Note: the PDK is modified. The flow below ran on IHP SG13G2 with a modified .lib file, in which the cells' delays, pin capacitances and power were randomly rescaled. The results are therefore not those of the original IHP SG13G2. The other PDK files (.lef, .gds, wire RC) are unchanged.

**src/rtl/blowfish128_round_ctrl.sv**
```systemverilog
// Blowfish-128 Feistel round sequencer: walks the P-array, drives the F-function
// handshake and applies the final swap undo and output whitening.
module blowfish128_round_ctrl #(
  parameter int ROUNDS = 16,
  parameter int PAW    = 5
) (
  input  logic             Clk,
  input  logic             RstN,
  input  logic             Start,
  input  logic             Decrypt,
  input  logic [127:0]     DataIn,
  output logic [PAW-1:0]   PAddr,
  input  logic [63:0]      PKey,
  output logic             FEnable,
  output logic [63:0]      FX,
  input  logic [63:0]      FY,
  input  logic             FValid,
  output logic [127:0]     DataOut,
  output logic             Done,
  output logic             Busy
);

  // state | meaning
  // IDLE  | waiting for Start
  // XORP  | L ^= P[round], arm F for one call
  // FCALL | F running; on FValid fold result into R and swap
  // FIN_R | undo last swap, whiten R with P[16] (P[1] decrypt)
  // FIN_L | whiten L with P[17] (P[0] decrypt), publish result
  typedef enum logic [2:0] {
    IDLE  = 3'd0,
    XORP  = 3'd1,
    FCALL = 3'd2,
    FIN_R = 3'd3,
    FIN_L = 3'd4
  } state_e;

  localparam logic [3:0]     LAST_RND = 4'(ROUNDS - 1);
  localparam logic [PAW-1:0] P_LAST   = PAW'(ROUNDS + 1);
  localparam logic [PAW-1:0] P_PRE    = PAW'(ROUNDS);

  state_e         state_q, state_d;
  logic [63:0]    l_q, l_d;
  logic [63:0]    r_q, r_d;
  logic [3:0]     round_q, round_d;
  logic           dec_q, dec_d;
  logic           fen_q, fen_d;
  logic           done_q, done_d;
  logic [127:0]   dout_q, dout_d;
  logic [PAW-1:0] paddr;

  always_ff @(posedge Clk or negedge RstN) begin
    if (!RstN) begin
      state_q <= IDLE;
      l_q     <= '0;
      r_q     <= '0;
      round_q <= '0;
      dec_q   <= 1'b0;
      fen_q   <= 1'b0;
      done_q  <= 1'b0;
      dout_q  <= '0;
    end else begin
      state_q <= state_d;
      l_q     <= l_d;
      r_q     <= r_d;
      round_q <= round_d;
      dec_q   <= dec_d;
      fen_q   <= fen_d;
      done_q  <= done_d;
      dout_q  <= dout_d;
    end
  end

  always_comb begin
    state_d = state_q;
    l_d     = l_q;
    r_d     = r_q;
    round_d = round_q;
    dec_d   = dec_q;
    fen_d   = 1'b0;
    done_d  = 1'b0;
    dout_d  = dout_q;
    paddr   = '0;
    case (state_q)
      IDLE: begin
        if (Start) begin
          l_d     = DataIn[127:64];
          r_d     = DataIn[63:0];
          dec_d   = Decrypt;
          round_d = '0;
          state_d = XORP;
        end
      end
      XORP: begin
        paddr   = dec_q ? (P_LAST - PAW'(round_q)) : PAW'(round_q);
        l_d     = l_q ^ PKey;
        fen_d   = 1'b1;
        state_d = FCALL;
      end
      FCALL: begin
        if (FValid) begin
          l_d     = r_q ^ FY;
          r_d     = l_q;
          round_d = round_q + 4'd1;
          state_d = (round_q == LAST_RND) ? FIN_R : XORP;
        end else begin
          fen_d = 1'b1;
        end
      end
      FIN_R: begin
        paddr   = dec_q ? PAW'(1) : P_PRE;
        l_d     = r_q;
        r_d     = l_q ^ PKey;
        state_d = FIN_L;
      end
      FIN_L: begin
        paddr   = dec_q ? '0 : P_LAST;
        dout_d  = {l_q ^ PKey, r_q};
        done_d  = 1'b1;
        state_d = IDLE;
      end
      default: state_d = IDLE;
    endcase
  end

  assign PAddr   = paddr;
  assign FEnable = fen_q;
  assign FX      = l_q;
  assign DataOut = dout_q;
  assign Done    = done_q;
  assign Busy    = (state_q != IDLE);

endmodule

```
**config.mk**
```make
export PLATFORM = ihp-sg13g2
export DESIGN_NAME = blowfish128_round_ctrl
export DESIGN_NICKNAME = d
export VERILOG_FILES = /design/src/rtl/blowfish128_round_ctrl.sv
export SDC_FILE = /design/constraint.sdc
export NUM_CORES = 1
export LEC_CHECK = 0
export ABC_AREA = 1
export BUFFER_PORTS_ARGS = -buffer_cell sg13g2_buf_2
export CORE_MARGIN = 22
export CORE_UTILIZATION = 28
export DETAILED_ROUTE_END_ITERATION = 12
export LIB_FILES = /design/modified/sg13g2_stdcell_typ_1p20V_25C.lib
export SYNTH_ARGS = -nofsm -noshare
export SYNTH_HDL_FRONTEND = slang
export SYNTH_SLANG_ARGS = --single-unit
```
**constraint.sdc**
```tcl
create_clock -name Clk -period 2.5 [get_ports Clk]
set_input_delay 0.5 -clock Clk [delete_from_list [all_inputs] [get_ports Clk]]
set_output_delay 0.5 -clock Clk [all_outputs]
set_load 0.05 [all_outputs]
```
**ihp-sg13g2_excerpts/config.mk**
```make
# Some lines of ihp-sg13g2/config.mk
# A value set with ?= is a default, which the design's own settings replace.
export DONT_USE_CELLS += \
sg13g2_lgcp_1 \
sg13g2_sighold \
sg13g2_slgcp_1 \
sg13g2_dfrbp_2
export IO_PLACER_V ?= Metal2
export IO_PLACER_H ?= Metal3
export MIN_ROUTING_LAYER    ?= Metal2
export MAX_ROUTING_LAYER    ?= Metal5
```
**ihp-sg13g2_excerpts/tech.lef**
```lef
# Some lines of ihp-sg13g2/lef/sg13g2_tech.lef
LAYER Metal1
  TYPE ROUTING ;
  DIRECTION HORIZONTAL ;
  PITCH 0.42 ;
  WIDTH 0.16 ;
END Metal1
LAYER Metal2
  TYPE ROUTING ;
  DIRECTION VERTICAL ;
  PITCH 0.48 ;
  WIDTH 0.20 ;
END Metal2
LAYER Metal3
  TYPE ROUTING ;
  DIRECTION HORIZONTAL ;
  PITCH 0.42 ;
  WIDTH 0.20 ;
END Metal3
LAYER Metal4
  TYPE ROUTING ;
  DIRECTION VERTICAL ;
  PITCH 0.48 ;
  WIDTH 0.20 ;
END Metal4
LAYER Metal5
  TYPE ROUTING ;
  DIRECTION HORIZONTAL ;
  PITCH 0.42 ;
  WIDTH 0.20 ;
END Metal5
# Some lines of ihp-sg13g2/lef/sg13g2_stdcell.lef
SITE CoreSite
  CLASS CORE ;
  SIZE 0.48 BY 3.78 ;
END CoreSite
```
**ihp-sg13g2_excerpts/setRC.tcl**
```tcl
# Some lines of ihp-sg13g2/setRC.tcl
# Resistance in kohm and capacitance in pF, per um of wire. Final timing uses extracted values instead.
set_layer_rc -layer Metal2 -resistance 2.53519E-03 -capacitance 1.69121E-04
set_layer_rc -layer Metal3 -resistance 1.54329E-03 -capacitance 1.82832E-04
set_layer_rc -layer Metal4 -resistance 6.31424E-04 -capacitance 1.66454E-04
set_layer_rc -layer Metal5 -resistance 6.84051E-04 -capacitance 8.57431E-05
set_wire_rc -signal -resistance 2.07259E-03 -capacitance 1.73072E-04
set_wire_rc -clock -resistance 2.48603E-03 -capacitance 1.44812E-04
```
**ihp-sg13g2_excerpts/modified/cells.lib**
```liberty
/* modified .lib (not the original values) */
/* Excerpt of the modified library that the flow read. Cells: for some kinds of gate, the type with
   the most total area after synthesis of the first run. It also covers part of the worst setup path
   after layout of the first run. Some of that path's arcs have their delay table, with only the
   index points near the path's slews and loads. Further tables are examples, with their first few
   index points only. Everything else is left out. */
/* /design/modified/sg13g2_stdcell_typ_1p20V_25C.lib (modified) */
library (sg13g2_stdcell_typ_1p20V_25C) {
  delay_model : table_lookup;
  capacitive_load_unit (1,pf);
  leakage_power_unit : "1pW";
  time_unit : "1ns";
  voltage_unit : "1V";
  nom_voltage : 1.2;
  power_lut_template (POWER_7x7ds1) {
    variable_1 : input_transition_time;
    variable_2 : total_output_net_capacitance;
  }
  lu_table_template (TIMING_DELAY_7x7ds1) {
    variable_1 : input_net_transition;
    variable_2 : total_output_net_capacitance;
  }
  power_lut_template (passive_POWER_7x1ds1) {
    variable_1 : input_transition_time;
  }
  cell (sg13g2_a21oi_1) {
    area : 9.072;
    cell_leakage_power : 83.5682;
    pin (Y) {
      direction : "output";
      function : "!((A1*A2)+B1)";
      timing () {
        related_pin : "A1";
        timing_sense : negative_unate;
        timing_type : combinational;
        cell_rise (TIMING_DELAY_7x7ds1) {
          index_1 ("0.0186, 0.0966");
          index_2 ("0.001, 0.0234, 0.039");
          values ( \
            "0.0666125, 0.253758, 0.381605", \
            "0.10316, 0.29985, 0.428299" \
          );
        }
      }
    }
    pin (A1) {
      direction : "input";
      capacitance : 0.00310434;
      rise_capacitance : 0.0030755;
      fall_capacitance : 0.00313318;
    }
    pin (A2) {
      direction : "input";
      capacitance : 0.00314097;
      rise_capacitance : 0.00318869;
      fall_capacitance : 0.00309325;
    }
    pin (B1) {
      direction : "input";
      capacitance : 0.00296464;
      rise_capacitance : 0.00303726;
      fall_capacitance : 0.00289202;
    }
  }
  cell (sg13g2_and3_1) {
    area : 12.7008;
    cell_leakage_power : 104.13;
    pin (X) {
      direction : "output";
      function : "(A*B*C)";
      timing () {
        related_pin : "A";
        timing_sense : positive_unate;
        timing_type : combinational;
        cell_rise (TIMING_DELAY_7x7ds1) {
          index_1 ("0.0186, 0.0966");
          index_2 ("0.001, 0.0234, 0.039");
          values ( \
            "0.0728193, 0.134061, 0.169672", \
            "0.098577, 0.160233, 0.196076" \
          );
        }
      }
    }
    pin (A) {
      direction : "input";
      capacitance : 0.00243429;
      rise_capacitance : 0.00242746;
      fall_capacitance : 0.00244112;
    }
    pin (B) {
      direction : "input";
      capacitance : 0.00241383;
      rise_capacitance : 0.00245427;
      fall_capacitance : 0.0023734;
    }
    pin (C) {
      direction : "input";
      capacitance : 0.00242158;
      rise_capacitance : 0.00247355;
      fall_capacitance : 0.00236962;
    }
  }
  cell (sg13g2_buf_1) {
    area : 7.2576;
    pin (X) {
      direction : "output";
      function : "A";
      timing () {
        related_pin : "A";
        timing_sense : positive_unate;
        timing_type : combinational;
        cell_rise (TIMING_DELAY_7x7ds1) {
          index_1 ("0.0186, 0.0966");
          index_2 ("0.0234, 0.039, 0.0648");
          values ( \
            "0.145297, 0.200203, 0.290832", \
            "0.188027, 0.243023, 0.333509" \
          );
        }
      }
    }
    pin (A) {
      direction : "input";
      capacitance : 0.00192388;
      rise_capacitance : 0.00194882;
      fall_capacitance : 0.00189894;
    }
  }
  cell (sg13g2_buf_16) {
    area : 45.36;
    cell_leakage_power : 858.942;
    pin (X) {
      direction : "output";
      function : "A";
    }
    pin (A) {
      direction : "input";
      capacitance : 0.0144924;
      rise_capacitance : 0.0147354;
      fall_capacitance : 0.0142494;
    }
  }
  cell (sg13g2_dfrbpq_1) {
    area : 48.9888;
    cell_leakage_power : 336.941;
    pin (Q) {
      direction : "output";
      function : "IQ";
      timing () {
        related_pin : "CLK";
        timing_sense : non_unate;
        timing_type : rising_edge;
        cell_fall (TIMING_DELAY_7x7ds1) {
          index_1 ("0.0186, 0.0966");
          index_2 ("0.001, 0.0234");
          values ( \
            "0.182056, 0.246759", \
            "0.226435, 0.291287" \
          );
        }
      }
    }
    pin (CLK) {
      direction : "input";
      capacitance : 0.00243732;
      rise_capacitance : 0.00261303;
      fall_capacitance : 0.00223232;
      internal_power () {
        rise_power (passive_POWER_7x1ds1) {
          index_1 ("0.0186, 0.0966, 0.174");
          values ( \
            "0.0143608, 0.0138587, 0.013893" \
          );
        }
      }
    }
    pin (D) {
      direction : "input";
      capacitance : 0.00124927;
      rise_capacitance : 0.00124039;
      fall_capacitance : 0.00125815;
    }
    pin (RESET_B) {
      direction : "input";
      capacitance : 0.00447626;
      rise_capacitance : 0.004485;
      fall_capacitance : 0.00446897;
    }
    ff (IQ,IQN) {
      clear : "RESET_B'";
      clocked_on : "CLK";
      next_state : "D";
    }
  }
  cell (sg13g2_inv_1) {
    area : 5.4432;
    cell_leakage_power : 33.3917;
    pin (Y) {
      direction : "output";
      function : "!(A)";
    }
    pin (A) {
      direction : "input";
      capacitance : 0.00272408;
      rise_capacitance : 0.00277324;
      fall_capacitance : 0.00267492;
    }
  }
  cell (sg13g2_inv_2) {
    area : 7.2576;
    pin (Y) {
      direction : "output";
      function : "!(A)";
      timing () {
        related_pin : "A";
        timing_sense : negative_unate;
        timing_type : combinational;
        cell_rise (TIMING_DELAY_7x7ds1) {
          index_1 ("0.0966, 0.174, 0.3294, 0.6408");
          index_2 ("0.001, 0.0468, 0.078");
          values ( \
            "0.0316437, 0.119113, 0.161395", \
            "0.0388469, 0.150499, 0.197855", \
            "0.0474458, 0.199362, 0.259023", \
            "0.0571174, 0.269835, 0.350486" \
          );
        }
      }
    }
    pin (A) {
      direction : "input";
      capacitance : 0.00539114;
      rise_capacitance : 0.00548758;
      fall_capacitance : 0.00529468;
    }
  }
  cell (sg13g2_nand2_1) {
    area : 7.2576;
    cell_leakage_power : 74.746;
    pin (Y) {
      direction : "output";
      function : "!(A*B)";
      internal_power () {
        related_pin : "B";
        rise_power (POWER_7x7ds1) {
          index_1 ("0.0186, 0.0966");
          index_2 ("0.001, 0.0234, 0.039");
          values ( \
            "0.00195651, 0.00210449, 0.00207974", \
            "0.0018035, 0.00196796, 0.00197317" \
          );
        }
      }
    }
    pin (A) {
      direction : "input";
      capacitance : 0.00242418;
      rise_capacitance : 0.00245922;
      fall_capacitance : 0.00238914;
    }
    pin (B) {
      direction : "input";
      capacitance : 0.00250162;
      rise_capacitance : 0.00260067;
      fall_capacitance : 0.00240257;
    }
  }
  cell (sg13g2_nand3_1) {
    area : 9.072;
    pin (Y) {
      direction : "output";
      function : "!(A*B*C)";
      timing () {
        related_pin : "A";
        timing_sense : negative_unate;
        timing_type : combinational;
        cell_fall (TIMING_DELAY_7x7ds1) {
          index_1 ("0.0186, 0.0966, 0.174, 0.3294");
          index_2 ("0.001, 0.0234, 0.039, 0.0648");
          values ( \
            "0.0390973, 0.160416, 0.243242, 0.379953", \
            "0.0617843, 0.193202, 0.2765, 0.413536", \
            "0.0762135, 0.224573, 0.309519, 0.446811", \
            "0.0962499, 0.276974, 0.37035, 0.512515" \
          );
        }
      }
    }
    pin (A) {
      direction : "input";
      capacitance : 0.00241901;
      rise_capacitance : 0.00244922;
      fall_capacitance : 0.00238879;
    }
    pin (B) {
      direction : "input";
      capacitance : 0.00252797;
      rise_capacitance : 0.00261652;
      fall_capacitance : 0.00243942;
    }
    pin (C) {
      direction : "input";
      capacitance : 0.0025025;
      rise_capacitance : 0.00260421;
      fall_capacitance : 0.0024008;
    }
  }
  cell (sg13g2_nor3_1) {
    area : 9.072;
    cell_leakage_power : 97.9366;
    pin (Y) {
      direction : "output";
      function : "!(A+B+C)";
      timing () {
        related_pin : "A";
        timing_sense : negative_unate;
        timing_type : combinational;
        cell_rise (TIMING_DELAY_7x7ds1) {
          index_1 ("0.0186, 0.0966");
          index_2 ("0.001, 0.0234, 0.039");
          values ( \
            "0.0621809, 0.223238, 0.333835", \
            "0.0828954, 0.245417, 0.356361" \
          );
        }
      }
    }
    pin (A) {
      direction : "input";
      capacitance : 0.00355296;
      rise_capacitance : 0.00350475;
      fall_capacitance : 0.00360115;
    }
    pin (B) {
      direction : "input";
      capacitance : 0.00356627;
      rise_capacitance : 0.00355493;
      fall_capacitance : 0.00357762;
    }
    pin (C) {
      direction : "input";
      capacitance : 0.00342054;
      rise_capacitance : 0.00351189;
      fall_capacitance : 0.00332918;
    }
  }
  cell (sg13g2_o21ai_1) {
    area : 9.072;
    cell_leakage_power : 98.7792;
    pin (Y) {
      direction : "output";
      function : "!((A1+A2)*B1)";
      timing () {
        related_pin : "A2";
        timing_sense : negative_unate;
        timing_type : combinational;
        cell_rise (TIMING_DELAY_7x7ds1) {
          index_1 ("0.0186, 0.0966");
          index_2 ("0.001, 0.0234");
          values ( \
            "0.0596535, 0.220691", \
            "0.0896553, 0.257032" \
          );
        }
      }
      internal_power () {
        related_pin : "B1";
        rise_power (POWER_7x7ds1) {
          index_1 ("0.0186, 0.0966");
          index_2 ("0.001, 0.0234, 0.039");
          values ( \
            "0.00172614, 0.00224959, 0.00224182", \
            "0.00156982, 0.00200902, 0.00204874" \
          );
        }
      }
    }
    pin (A1) {
      direction : "input";
      capacitance : 0.00397843;
      rise_capacitance : 0.00408773;
      fall_capacitance : 0.00386913;
    }
    pin (A2) {
      direction : "input";
      capacitance : 0.00394191;
      rise_capacitance : 0.0041625;
      fall_capacitance : 0.00372132;
    }
    pin (B1) {
      direction : "input";
      capacitance : 0.00378736;
      rise_capacitance : 0.00389355;
      fall_capacitance : 0.00368118;
    }
  }
  cell (sg13g2_xor2_1) {
    area : 14.5152;
    cell_leakage_power : 188.513;
    pin (X) {
      direction : "output";
      function : "(A^B)";
      timing () {
        related_pin : "A";
        timing_sense : non_unate;
        timing_type : combinational;
        cell_rise (TIMING_DELAY_7x7ds1) {
          index_1 ("0.0186, 0.0966, 0.174");
          index_2 ("0.001, 0.0234");
          values ( \
            "0.0593135, 0.192574", \
            "0.088213, 0.226005", \
            "0.105899, 0.254146" \
          );
        }
      }
    }
    pin (A) {
      direction : "input";
      capacitance : 0.00568782;
      rise_capacitance : 0.00575551;
      fall_capacitance : 0.00562011;
    }
    pin (B) {
      direction : "input";
      capacitance : 0.00508425;
      rise_capacitance : 0.0051646;
      fall_capacitance : 0.00500391;
    }
  }
}
```
Results with the modified .lib:
## Cells and area after synthesis of the first run, for the excerpt's cell types

Instances and area:

| cell type | count | total area (sq um) |
|---|---|---|
| dfrbpq_1 | 266 | 13031.0 |
| nand2_1 | 788 | 5719.0 |
| nand3_1 | 328 | 2975.6 |
| o21ai_1 | 132 | 1197.5 |
| xor2_1 | 64 | 929.0 |
| inv_1 | 139 | 756.6 |
| buf_16 | 16 | 725.8 |
| buf_1 | 11 | 79.8 |
| nor3_1 | 5 | 45.4 |
| and3_1 | 2 | 25.4 |
| a21oi_1 | 2 | 18.1 |
| inv_2 | 2 | 14.5 |
| types not in the excerpt (13) | 260 | 3184.3 |
| all cells | 2015 | 28702.0 |

## Slew, load and delay along the final worst setup path of the first run

Loads are pin plus wire capacitance. Wire resistance can move a delay away from a plain table lookup.

- Path type: reg-to-output
- Launch clock arrival: 0.3509 ns

Arcs:

| cell type | timing arc | transitions | wire delay to the input (ns) | input slew (ns) | load capacitance (pF) | cell delay (ns) |
|---|---|---|---|---|---|---|
| dfrbpq_1 | CLK -> Q | rise -> fall | 0.0000 | 0.0342 | 0.0202 | 0.2462 |
| inv_4 | A -> Y | fall -> rise | 0.0002 | 0.0821 | 0.0112 | 0.0360 |
| buf_1 | A -> X | rise -> rise | 0.0001 | 0.0279 | 0.0356 | 0.1930 |
| nand3_1 | A -> Y | rise -> fall | 0.0003 | 0.1893 | 0.0294 | 0.2623 |
| inv_2 | A -> Y | fall -> rise | 0.0007 | 0.2401 | 0.0240 | 0.1071 |
| nand3_1 | A -> Y | rise -> fall | 0.0001 | 0.0898 | 0.0044 | 0.0796 |
| o21ai_1 | A2 -> Y | fall -> rise | 0.0000 | 0.0627 | 0.0144 | 0.1749 |
| buf_2 | A -> X | rise -> rise | 0.0004 | 0.1777 | 0.0554 | 0.2556 |

- Arrival time: 1.7084 ns
- Required time: 2.0000 ns
- Slack: 0.2916 ns

Results with the modified .lib:
==> flow_summary.rst, run 1 <==
.. list-table::
   :header-rows: 1

   * - Metric
     - Value
   * - Proportion of synthesized chip area in sequential cells
     - 45.4%
   * - Die area
     - 133000 sq um
   * - Warnings from Yosys
     - 1
   * - Setup fix buffers added after clock tree synthesis
     - 0
   * - Source-to-sink clock delay at the later pin of the worst-skew pair
     - 0.35 ns
   * - Maximum number of pins on one net before global-route repair
     - 9
   * - Worst EP arrival
     - 1.71 ns
   * - Run status
     - complete, no violations
   * - Setup repair after global routing missed its margin
     - false
   * - Std-Cell Rows
     - 84
   * - Cell-internal power
     - 0.0172 W
   * - Via count of the first global-routing pass
     - 15200
   * - Area of the mapped netlist
     - 28700 sq um
   * - TritonRoute pass-1 iters
     - 4
   * - Cell count after synthesis
     - 2015
   * - Sequential cell area in the final layout
     - 13000 sq um
   * - Number of hold violations in the final report
     - 0
   * - Fraction of layout instances using a drive strength above 1
     - 25.5%
   * - Initial core utilization
     - 28.3%
   * - Number of diodes added for antenna fixing
     - 0
   * - Total number of clock tree sinks
     - 266
   * - Layout overhead on the synthesized area
     - 20.4%
   * - Power per cell area
     - 772 nW/um^2
   * - Crit Reg-Reg Endpoint
     - FX[39]
   * - Maximum vdd ir drop
     - 23.1 mV
   * - Flop pwr share
     - 46.6%
   * - Most common cell after layout, fill and taps aside
     - sg13g2_nand2_1
   * - Worst min-delay path startpoint
     - DataOut[35]
   * - DR vias
     - 15000
   * - Worst Setup Slack, final
     - 0.292 ns
   * - X dimension of the die
     - 364 um
   * - Top cell type's share of synthesized area
     - 45.4%
   * - Final Total Pwr
     - 0.0267 W
   * - Resize count post-CTS
     - 0
   * - Wire length reported by the detailed router
     - 84000 um
   * - Number of storage elements in the synthesis netlist
     - 266
   * - TritonCTS clock tree
     - done
   * - P_sw
     - 0.00941 W
   * - Routability cong.
     - 0.596
   * - Endpoint type of the worst setup path
     - output port
   * - Data required, critical path
     - 2.00 ns
   * - Worst max-slew margin expressed relative to the limit
     - 74.6%
   * - Net count after synthesis
     - 2276
   * - Clock Power Share
     - 15.2%
   * - Metal3 routed WL
     - 37500 um
   * - First-pass GRT wire length
     - 119000 um
   * - Setup total negative slack
     - 0 ns
   * - Overall track demand over capacity in global routing
     - 8.07%
   * - Aggregate global routing overflow
     - 0
   * - Half-perimeter wire length after detailed placement
     - 69700 um
   * - Maximum fanout count along the critical path
     - 8
   * - Hold Path Stages
     - 2
   * - Non-filler instance count after layout
     - 2626
   * - Die Y
     - 364 um
   * - Number of remaining DRC errors
     - 0
   * - Number of buffers added to fix hold violations after cts
     - 0
   * - Quantity of I/O buffers inserted on ports
     - 460
   * - Hold Crit Class
     - reg2reg
   * - Fin area
     - 34500 sq um
   * - Dominant cell type by area after synthesis
     - sg13g2_dfrbpq_1
   * - Final count of pins violating max slew
     - 0
   * - Final setup violation count
     - 0
   * - Wire length the detailed router placed on Metal2
     - 43900 um
   * - Final clock period utilization by the worst path
     - 88.3%
   * - Instance count after placement with tap cells included
     - 2576
   * - Count of cell types in the netlist
     - 25
   * - Multi-input gate area
     - 12500 sq um
   * - Clk root buf
     - sg13g2_buf_16
   * - Post-detailed-route via-to-cell ratio
     - 5.71
   * - Achievable clock frequency
     - 453 MHz
   * - Reg2reg setup slack
     - 0.49 ns
   * - Largest cells by area after synthesis
     - sg13g2_dfrbpq_1, sg13g2_nand2_1, sg13g2_nand3_1
   * - Number of max-fanout violations in the final report
     - 0
   * - Clock slew at the register clock pins of the worst setup and hold paths
     - 0.03 ns
   * - Switching portion of total power
     - 35.3%
   * - End point of the worst hold path
     - DataOut[35]
   * - MaxCap Viol Count
     - 0
   * - Initial antenna violation count
     - 0
   * - Leakage power figure
     - 2830 nW
   * - Total CTS buffers
     - 43
   * - Starting DRT DRC Count
     - 737
   * - Post-Synthesis Mean Instance Area
     - 14.2 sq um
   * - Transition at the pin with the smallest max-transition slack
     - 0.637 ns
   * - Post-DP Area
     - 32300 sq um
   * - Tapcell count
     - 0
   * - Path type of the worst setup path
     - reg2out
   * - Number of H-tree branching levels
     - 3
   * - Number of fill cells
     - 6791
   * - Layout Skew
     - 0.00960 ns
   * - Part of the total power dissipated in combinational logic
     - 38.2%
   * - Core region area
     - 102000 sq um
   * - # nets final
     - 2882
   * - Worst setup slack after placement
     - 0.333 ns
   * - Source of the worst register-to-register timing path
     - state_q[2]
   * - Category of the worst setup path launch point
     - flip-flop
   * - Commonest cells after routing, fill and taps aside
     - sg13g2_nand2_1, sg13g2_buf_2, sg13g2_nand3_1
   * - Reg2Reg Depth
     - 10
   * - Metal4 wire length
     - 2650 um
   * - Number of top-level pins
     - 461
   * - Post-detailed-route count of antenna-violating nets
     - 0
   * - Wire length per cell after detailed routing
     - 32.0 um
   * - Crit path time final
     - 2.21 ns
   * - CTS Buffer Depth
     - 3
worst max-delay path, stage by stage, from the launching register on:
cell and delay, ns:
sg13g2_dfrbpq_1 0.25, sg13g2_inv_4 0.04, sg13g2_buf_1 0.19, sg13g2_nand3_1 0.26, sg13g2_inv_2 0.11, sg13g2_nand3_1 0.08, sg13g2_o21ai_1 0.17, sg13g2_buf_2 0.26
power by group through the flow:
stage	registers, W	logic, W	clock network (W)
floorplan	0.0145	0.00565	0
global placement	0.0125	0.0102	0
detailed placement	0.0125	0.0102	0
CTS	0.0124	0.0103	0.00410
global route	0.0126	0.0112	0.00426
finish	0.0124	0.0102	0.00406
metrics by stage:
| step | util (%) | hold slack (ns) |
|---|---|---|
| global placement | 31.8 | 0.310 |
| detailed placement | 31.8 | 0.312 |
| CTS | 34.0 | 0.297 |
| finish | 34.0 | 0.321 |
| global route | 34.0 | 0.324 |
| floorplan | - | 0.302 |
area by class of cell:
| type | count | share of cell area [%] |
|---|---|---|
| Clock buffer | 50 | 6.56 |
| Multi-Input combinational cell | 1470 | 36.3 |
| Inverter | 144 | 2.35 |
| Sequential cell | 266 | 37.7 |
| Timing Repair Buffer | 696 | 17.1 |
per-layer routing:
layer	vias to the layer above	global-route usage, %	part of all wire (%)
Metal1	7791	-	-
Metal2	6899	19.5	52
Metal3	309	13.2	45
Metal4	2	0.211	3.2
Metal5	-	0	0.0024
worst max-delay path by stage:
stage                     slack [ns]  endpoint       start  cells past startpoint
after floorplan                 0.76  PAddr[4]  state_q[0]                      8
after global placement          0.37    r_q[8]      FValid                      8
after detailed placement        0.33    r_q[9]      FValid                      8
after CTS                       0.21  PAddr[4]  state_q[2]                      7
after global routing            0.04  PAddr[4]  state_q[2]                      7
final                           0.29  PAddr[4]  state_q[2]                      7
synthesized netlist by cell type:
cell             number
sg13g2_a21oi_1        2
sg13g2_and2_1         1
sg13g2_and3_1         2
sg13g2_buf_1         11
sg13g2_buf_16        16
sg13g2_buf_2         56
sg13g2_buf_4         23
sg13g2_buf_8         29
sg13g2_dfrbpq_1     266
sg13g2_inv_1        139
sg13g2_inv_2          2
sg13g2_inv_4          2
sg13g2_inv_8          1
sg13g2_nand2_1      788
sg13g2_nand2_2      134
sg13g2_nand3_1      328
sg13g2_nand4_1        2
sg13g2_nor2_1         4
sg13g2_nor2_2         4
sg13g2_nor2b_2        2
sg13g2_nor3_1         5
sg13g2_nor3_2         1
sg13g2_o21ai_1      132
sg13g2_xnor2_1        1
sg13g2_xor2_1        64
cell families (layout without fill, tap and decap cells):
logic type / Yosys count / after routing / synth area share, %
xor gates and xnor gates: 65 / 65 / 3.29
AOI/OAI and AO/OA: 134 / 134 / 4.24
and+or+nand+nor: 1271 / 1271 / 36.1
DFF: 266 / 266 / 45.4
buffers and inverters: 279 / 890 / 10.9
sequential cells by signal (all words and copies together) (netlist names):
| name | count |
|---|---|
| DataOut | 128 |
| Done | 1 |
| FEnable | 1 |
| FX | 64 |
| dec_q | 1 |
| r_q | 64 |
| round_q | 4 |
| state_q | 3 |
(Power assumes the default switching activity.)
==> run 2: changes to the inputs <==
- CTS_CLUSTER_SIZE: default -> 8
- MAX_ROUTING_LAYER: default -> Metal4
Results with the modified .lib:
==> run 2 against run 1 <==
Compared with the run above: sequential power about the same; largest cell class unchanged; critical path type unchanged; die area did not move; wire length rose by 0.23%; total power barely moved; count of clock-buffer cells in the layout is the same.
==> flow_summary.rst, run 2 (synthesized netlist as in run 1, its figures left out) <==
.. list-table::
   :header-rows: 1

   * - Metric
     - Value
   * - Metal3 usage
     - 13.2% (about the same)
   * - Run status
     - complete, no violations
   * - Number of buffers and inverters on the critical path
     - 4 (unchanged)
   * - Hold Crit Class
     - reg2reg
   * - DR vias
     - 15000 (+0.087%)
   * - Die area
     - 133000 sq um (unchanged)
   * - Number of remaining DRC errors
     - 0 (unchanged)
   * - Commonest cells after routing, fill and taps aside
     - sg13g2_nand2_1, sg13g2_buf_2, sg13g2_nand3_1
   * - TritonCTS clock tree
     - done
   * - Core region area
     - 102000 sq um (unchanged)
   * - Half-perimeter wire length after detailed placement
     - 69700 um (unchanged)
   * - Number of cells on the critical path
     - 7 (unchanged)
   * - Fin area
     - 34500 sq um (unchanged)
   * - Maximum fanout count along the critical path
     - 8 (unchanged)
   * - Non-filler instance count after layout
     - 2626 (unchanged)
   * - Layout Skew
     - 0.00849 ns (-0.00111 ns)
   * - Tapcell count
     - 0 (unchanged)
   * - Number of hold violations in the final report
     - 0 (unchanged)
   * - Worst setup slack after placement
     - 0.333 ns (unchanged)
   * - P_sw
     - 0.00941 W (about the same)
   * - Max reg flops
     - 128 (unchanged)
   * - Setup fix buffers added after clock tree synthesis
     - 0 (unchanged)
   * - Source-to-sink clock delay at the later pin of the worst-skew pair
     - 0.35 ns (about the same)
   * - Number of max-fanout violations in the final report
     - 0 (unchanged)
   * - Total number of clock tree sinks
     - 266 (unchanged)
   * - Cell family contributing the most delay on the critical path
     - buffers and inverters
   * - Initial antenna violation count
     - 0 (unchanged)
   * - Number of diodes added for antenna fixing
     - 0 (unchanged)
   * - Power per cell area
     - 772 nW/um^2 (about the same)
   * - Most prevalent standard cell on the critical path
     - sg13g2_nand3_1
   * - Via count of the first global-routing pass
     - 15300 (+0.86%)
   * - Quantity of I/O buffers inserted on ports
     - 460 (unchanged)
   * - Maximum number of pins on one net before global-route repair
     - 9 (unchanged)
   * - Resize count post-CTS
     - 0 (unchanged)
   * - Cell-by-cell trace of the critical path
     - inv_4 -> buf_1 -> nand3_1 -> inv_2 -> nand3_1 -> o21ai_1 -> buf_2
   * - Die Y
     - 364 um (unchanged)
   * - Cell with the largest stage delay on the worst path
     - sg13g2_nand3_1
   * - Number of H-tree branching levels
     - 3 (unchanged)
   * - Total CTS buffers
     - 43 (unchanged)
   * - Final count of pins violating max slew
     - 0 (unchanged)
   * - Std-Cell Rows
     - 84 (unchanged)
   * - Gr busiest metal
     - Metal2
   * - Post-detailed-route via-to-cell ratio
     - 5.72 (about the same)
   * - Worst Setup Slack, final
     - 0.283 ns (-0.00824 ns)
   * - First-pass GRT wire length
     - 119000 um (about the same)
   * - Crit path time final
     - 2.22 ns (+0.00824 ns)
   * - Metal2 routing resource usage after global routing
     - 19.6% (+0.022 points)
   * - Instance count after placement with tap cells included
     - 2576 (unchanged)
   * - Clk root buf
     - sg13g2_buf_16
   * - Achievable clock frequency
     - 451 MHz (-0.37%)
   * - Category of the worst setup path launch point
     - flip-flop
   * - Fraction of layout instances using a drive strength above 1
     - 25.5% (unchanged)
   * - Setup total negative slack
     - 0 ns (unchanged)
   * - Maximum single-stage delay on the critical path
     - 0.26 ns (about the same)
   * - X dimension of the die
     - 364 um (unchanged)
   * - TritonRoute pass-1 iters
     - 4 (unchanged)
   * - Initial core utilization
     - 28.3% (unchanged)
   * - Leakage power figure
     - 2830 nW (unchanged)
   * - Clock Power Share
     - 15.2% (about the same)
   * - Setup repair after global routing missed its margin
     - false
   * - Final setup violation count
     - 0 (unchanged)
   * - Part of the total power dissipated in combinational logic
     - 38.2% (about the same)
   * - Worst EP arrival
     - 1.72 ns (about the same)
   * - Aggregate global routing overflow
     - 0 (unchanged)
   * - Switching portion of total power
     - 35.3% (about the same)
   * - MaxCap Viol Count
     - 0 (unchanged)
   * - Maximum vdd ir drop
     - 23.2 mV (+0.37%)
   * - Worst max-slew margin expressed relative to the limit
     - 75.5% (+0.94 points)
   * - Number of top-level pins
     - 461 (unchanged)
   * - Starting DRT DRC Count
     - 735 (-0.27%)
   * - Endpoint type of the worst setup path
     - output port
   * - Hold Path Stages
     - 2 (unchanged)
   * - Overall track demand over capacity in global routing
     - 11.1% (+3.1 points)
   * - Post-DP Area
     - 32300 sq um (unchanged)
   * - Layout overhead on the synthesized area
     - 20.4% (unchanged)
   * - Final clock period utilization by the worst path
     - 88.7% (+0.33 points)
   * - Path type of the worst setup path
     - reg2out
   * - Wire length reported by the detailed router
     - 84200 um (+0.23%)
   * - CTS Buffer Depth
     - 3 (unchanged)
   * - Wire length per cell after detailed routing
     - 32.1 um (+0.23%)
   * - Data required, critical path
     - 2.00 ns (about the same)
   * - Reg2Reg Depth
     - 10 (unchanged)
   * - Most common cell after layout, fill and taps aside
     - sg13g2_nand2_1
   * - Post-detailed-route count of antenna-violating nets
     - 0 (unchanged)
   * - Flop pwr share
     - 46.6% (about the same)
   * - Transition at the pin with the smallest max-transition slack
     - 0.614 ns (-0.0236 ns)
   * - Final Total Pwr
     - 0.0267 W (about the same)
   * - Clock slew at the register clock pins of the worst setup and hold paths
     - 0.03 ns (about the same)
   * - Cell-internal power
     - 0.0172 W (about the same)
   * - Metal4 global-route usage
     - 0.170% (-0.042 points)
   * - Number of buffers added to fix hold violations after cts
     - 0 (unchanged)
   * - # nets final
     - 2882 (unchanged)
   * - Routability cong.
     - 0.748 (+26%)
-- run 2: cell counts in the layout (fill, tap and decap cells not counted) --
Identical to the previous run, type by type.
-- run 2: area by class of cell --
type	instances	area [sq um]
Clock buffer	50	2270
Fill cell	6791	67000
Inverter	144	811
Multi-Input combinational cell	1470	12500
Sequential cell	266	13000
Timing Repair Buffer	696	5910
-- run 2: power by group through the flow --
stage / logic, W / registers [W] / clock network, W
detailed placement: 0.0102 / 0.0125 / 0
CTS: 0.0103 / 0.0124 / 0.00410
finish: 0.0102 / 0.0124 / 0.00406
global route: 0.0112 / 0.0126 / 0.00426
floorplan: 0.00565 / 0.0145 / 0
global placement: 0.0102 / 0.0125 / 0
-- run 2: metrics by stage --
| step | hold WS, ns | util [%] |
|---|---|---|
| floorplan | 0.302 | - |
| global placement | 0.310 | 31.8 |
| detailed placement | 0.312 | 31.8 |
| CTS | 0.297 | 34.0 |
| global route | 0.325 | 34.0 |
| finish | 0.322 | 34.0 |
-- run 2: metal layers --
layer   vias to the layer above  share of wire, %  wire [um]
Metal5                        -                 0          0
Metal4                        0               2.7       2290
Metal3                      309                45      37600
Metal2                     6900                53      44300
Metal1                     7805                 -          -
-- run 2: final timing paths --
check                                    to       start  slack (ns)
worst max-delay path               PAddr[4]  state_q[2]        0.28
worst min-delay path             DataOut[9]  DataOut[9]        0.32
worst max register to register       FX[20]  state_q[2]        0.53
worst min register to register   DataOut[9]  DataOut[9]        0.32
max in group asynchronous            FX[28]        RstN        1.05
min in group asynchronous       DataOut[36]        RstN        0.74
-- run 2: worst register-to-register path, delay by kind of cell, from the launching register on --
| family | cells | stage delay (ns) |
|---|---|---|
| buffers and inverters | 5 | 1.13 |
| DFF | 1 | 0.25 |
| and+or+nand+nor | 5 | 0.48 |
==> run 3: changes to the inputs <==
- ABC_AREA: 1 -> default
- CAP_MARGIN: default -> 20
- RECOVER_POWER: default -> 100
Results with the modified .lib:
==> run 3 against run 2 <==
Compared with the run above: sequential power about the same; first-iteration DRC count decreased by 41%; critical path type unchanged; sequential share of layout area increased by 1.9 points; wire length decreased by 9.8%; synthesized area decreased by 6.7%; critical path depth decreased by 1.
==> flow_summary.rst, run 3 <==
.. list-table::
   :header-rows: 1

   * - Metric
     - Value
   * - Run status
     - complete, no violations
   * - Number of remaining DRC errors
     - 0 (unchanged)
   * - Source of the worst register-to-register timing path
     - state_q[1]
   * - Cell with the most instances after synthesis
     - sg13g2_dfrbpq_1
   * - Achievable clock frequency
     - 430 MHz (-4.7%)
   * - Count of cell types in the netlist
     - 27 (+8.0%)
   * - X dimension of the die
     - 353 um (-3.0%)
   * - Final setup violation count
     - 0 (unchanged)
   * - Hold Crit Class
     - reg2reg
   * - Area of the mapped netlist
     - 26800 sq um (-6.7%)
   * - Number of H-tree branching levels
     - 3 (unchanged)
   * - Total CTS buffers
     - 43 (unchanged)
   * - Maximum vdd ir drop
     - 14.2 mV (-39%)
   * - Max reg flops
     - 128 (unchanged)
   * - Net count after synthesis
     - 1654 (-27%)
   * - Overall track demand over capacity in global routing
     - 10.7% (-0.39 points)
   * - Largest cells by area after synthesis
     - sg13g2_dfrbpq_1, sg13g2_mux2_1, sg13g2_xor2_1
   * - Category of the worst setup path launch point
     - flip-flop
   * - Maximum single-stage delay on the critical path
     - 0.32 ns (+0.06 ns)
   * - Setup total negative slack
     - 0 ns (unchanged)
   * - Core region area
     - 94600 sq um (-6.8%)
   * - Initial antenna violation count
     - 0 (unchanged)
   * - Number of top-level pins
     - 461 (unchanged)
   * - Die area
     - 125000 sq um (-5.9%)
   * - Cell count after synthesis
     - 1393 (-31%)
   * - Leakage power figure
     - 2630 nW (-7.0%)
   * - Layout overhead on the synthesized area
     - 22.8%
   * - Number of hold violations in the final report
     - 0 (unchanged)
   * - Part of the total power dissipated in combinational logic
     - 38.0% (-0.2 points)
   * - Switching portion of total power
     - 31.8% (-3.5 points)
   * - Layout Skew
     - 0.0137 ns (+0.00524 ns)
   * - Dominant register cell in the synthesized netlist
     - sg13g2_dfrbpq_1
   * - P_sw
     - 0.00849 W (-9.8%)
   * - Clk root buf
     - sg13g2_buf_16
   * - Leading post-synthesis cells by instance count
     - sg13g2_dfrbpq_1, sg13g2_nand2_1, sg13g2_mux2_1
   * - Cell-by-cell trace of the critical path
     - buf_1 -> nor2b_1 -> and2_1 -> nand4_1 -> o21ai_1 -> buf_2
   * - Aggregate global routing overflow
     - 0 (unchanged)
   * - Via count of the first global-routing pass
     - 13500 (-12%)
   * - Clock slew at the register clock pins of the worst setup and hold paths
     - 0.03 ns (about the same)
   * - Std-Cell Rows
     - 81 (-3.6%)
   * - Multi-input gate area
     - 12300 sq um (-1.9%)
   * - Number of fill cells
     - 6061 (-11%)
   * - Tapcell count
     - 0 (unchanged)
   * - Power per cell area
     - 811 nW/um^2 (+5.1%)
   * - Source-to-sink clock delay at the later pin of the worst-skew pair
     - 0.35 ns (about the same)
   * - Worst max-slew margin expressed relative to the limit
     - 79.0% (+3.4 points)
   * - Most common cell after layout, fill and taps aside
     - sg13g2_buf_1
   * - Setup repair after global routing missed its margin
     - false
   * - # nets final
     - 2256 (-22%)
   * - Sequential cell area in the final layout
     - 13000 sq um (unchanged)
   * - Final count of pins violating max slew
     - 0 (unchanged)
   * - Routability cong.
     - 0.802 (+7.2%)
   * - Half-perimeter wire length after detailed placement
     - 64100 um (-8.0%)
   * - TritonRoute pass-1 iters
     - 4 (unchanged)
   * - Maximum number of pins on one net before global-route repair
     - 9 (unchanged)
   * - Cell with the largest stage delay on the worst path
     - sg13g2_buf_2
   * - Wire length per cell after detailed routing
     - 38.0 um (+18%)
   * - Worst EP arrival
     - 1.83 ns (+0.11 ns)
   * - First-pass GRT wire length
     - 109000 um (-8.6%)
   * - Proportion of synthesized chip area in sequential cells
     - 48.6% (+3.2 points)
   * - Setup fix buffers added after clock tree synthesis
     - 0 (unchanged)
   * - Post-detailed-route count of antenna-violating nets
     - 0 (unchanged)
   * - Transition at the pin with the smallest max-transition slack
     - 0.528 ns (-0.0862 ns)
   * - MaxCap Viol Count
     - 0 (unchanged)
   * - TritonCTS clock tree
     - done
   * - Crit path time final
     - 2.33 ns (+0.109 ns)
   * - Initial core utilization
     - 28.3% (+0.032 points)
   * - Cell family contributing the most delay on the critical path
     - buffers and inverters
   * - DR vias
     - 11900 (-21%)
   * - Die Y
     - 353 um (-3.0%)
   * - Worst setup path startpoint
     - state_q[0]
   * - Post-detailed-route via-to-cell ratio
     - 5.96 (+4.3%)
   * - Final Total Pwr
     - 0.0267 W (+0.11%)
   * - Number of buffers and inverters on the critical path
     - 2 (-2)
   * - Quantity of I/O buffers inserted on ports
     - 460 (unchanged)
   * - Top cell type's share of synthesized area
     - 48.6% (+3.2 points)
   * - Fraction of layout instances using a drive strength above 1
     - 16.1% (-9.4 points)
   * - Final clock period utilization by the worst path
     - 93.0% (+4.4 points)
   * - Worst min-delay path startpoint
     - FX[22]
   * - Number of diodes added for antenna fixing
     - 0 (unchanged)
   * - Path type of the worst setup path
     - reg2out
   * - Number of buffers added to fix hold violations after cts
     - 0 (unchanged)
   * - Total number of clock tree sinks
     - 266 (unchanged)
   * - Clock Power Share
     - 15.0% (-0.2 points)
   * - Number of max-fanout violations in the final report
     - 0 (unchanged)
   * - Flop pwr share
     - 47.0% (+0.4 points)
   * - CTS Buffer Depth
     - 3 (unchanged)
   * - Maximum fanout count along the critical path
     - 8 (unchanged)
   * - Cell-internal power
     - 0.0182 W (+5.5%)
   * - Commonest cells after routing, fill and taps aside
     - sg13g2_buf_1, sg13g2_buf_2, sg13g2_dfrbpq_1
   * - Warnings from Yosys
     - 1 (unchanged)
   * - Wire length reported by the detailed router
     - 76000 um (-9.8%)
   * - Dominant cell type by area after synthesis
     - sg13g2_dfrbpq_1
   * - Post-Synthesis Mean Instance Area
     - 19.2 sq um (+35%)
   * - Number of storage elements in the synthesis netlist
     - 266 (unchanged)
   * - Starting DRT DRC Count
     - 436 (-41%)
   * - Data required, critical path
     - 2.00 ns (about the same)
   * - Endpoint type of the worst setup path
     - output port
==> run 3: cell types whose count changed after synthesis, moves of 66 or more <==
cell,previous run,this run
sg13g2_nand2_1,788,203
sg13g2_nand3_1,328,3
sg13g2_mux2_1,0,195
sg13g2_inv_1,139,5
sg13g2_nand2_2,134,0
sg13g2_and2_1,1,69
sg13g2_nand2b_1,0,66
==> run 3: power by group through the flow <==
stage	Clock [W]	Combinational, W	Sequential (W)
2_1_floorplan	0	0.00573	0.0145
3_3_place_gp	0	0.0103	0.0126
3_5_place_dp	0	0.0105	0.0126
4_1_cts	0.00404	0.0105	0.0126
5_1_grt	0.00419	0.0109	0.0127
6_report	0.00400	0.0101	0.0125
==> run 3: path summary, 6_finish.rpt <==
| kind | to | slack (ns) | depth (start not counted) |
|---|---|---|---|
| setup / recovery | PAddr[4] | 0.17 | 6 |
| hold / removal | FX[22] | 0.37 | 2 |
| setup reg to reg | r_q[35] | 0.26 | 7 |
| hold reg to reg | FX[22] | 0.37 | 2 |
| max in group asynchronous | r_q[60] | 0.79 | 4 |
| min in group asynchronous | r_q[28] | 1.07 | 2 |
==> run 3: worst min-delay path, cell delays in order (launching register included) <==
cell and delay (ns):
sg13g2_dfrbpq_1 0.24, sg13g2_nand2_1 0.05, sg13g2_o21ai_1 0.04
==> run 3: layout make-up <==
type | instances | area share (%)
clock buffers | 50 | 6.89
repair buffers | 658 | 16.0
inverters | 6 | 0.105
multi-input cells | 1020 | 37.4
flip-flops and latches | 266 | 39.6
==> run 3: stage by stage <==
step / setup slack (ns) / utilization [%] / hold slack (ns) / std cells / area (sq um)
finish: 0.174 / 34.8 / 0.368 / 2000 / 32900
global route: 0.00956 / 34.8 / 0.373 / 2000 / 32900
CTS: 0.0898 / 35.2 / 0.368 / 2000 / 33300
detailed placement: 0.343 / 32.8 / 0.358 / 1950 / 31000
global placement: 0.440 / 32.8 / 0.353 / 1950 / 31000
floorplan: 0.799 / - / 0.346 / 1393 / 26800
==> run 3: logic make-up after synthesis <==
logic type,after synthesis,share of synthesized area [%]
AO/OA/AOI/OAI,275,11.5
flip-flops,266,48.6
AND/OR/NAND/NOR,356,10.7
multiplexers,195,13.2
XOR/XNOR,194,10.5
buffers and inverters,107,5.46
==> run 3: timing repair <==
item | in CTS | in global routing
resized for setup | 0 | 2
endpoints found under the hold margin | 0 | 0
endpoints found under the setup margin | 0 | 4
==> run 3: metal layers <==
metal,vias up,track usage [%],routed length (um)
Metal4,0,0,542
Metal3,130,16.5,45100
Metal2,5591,14.2,30300
Metal1,6203,-,-
Metal5,-,-,0
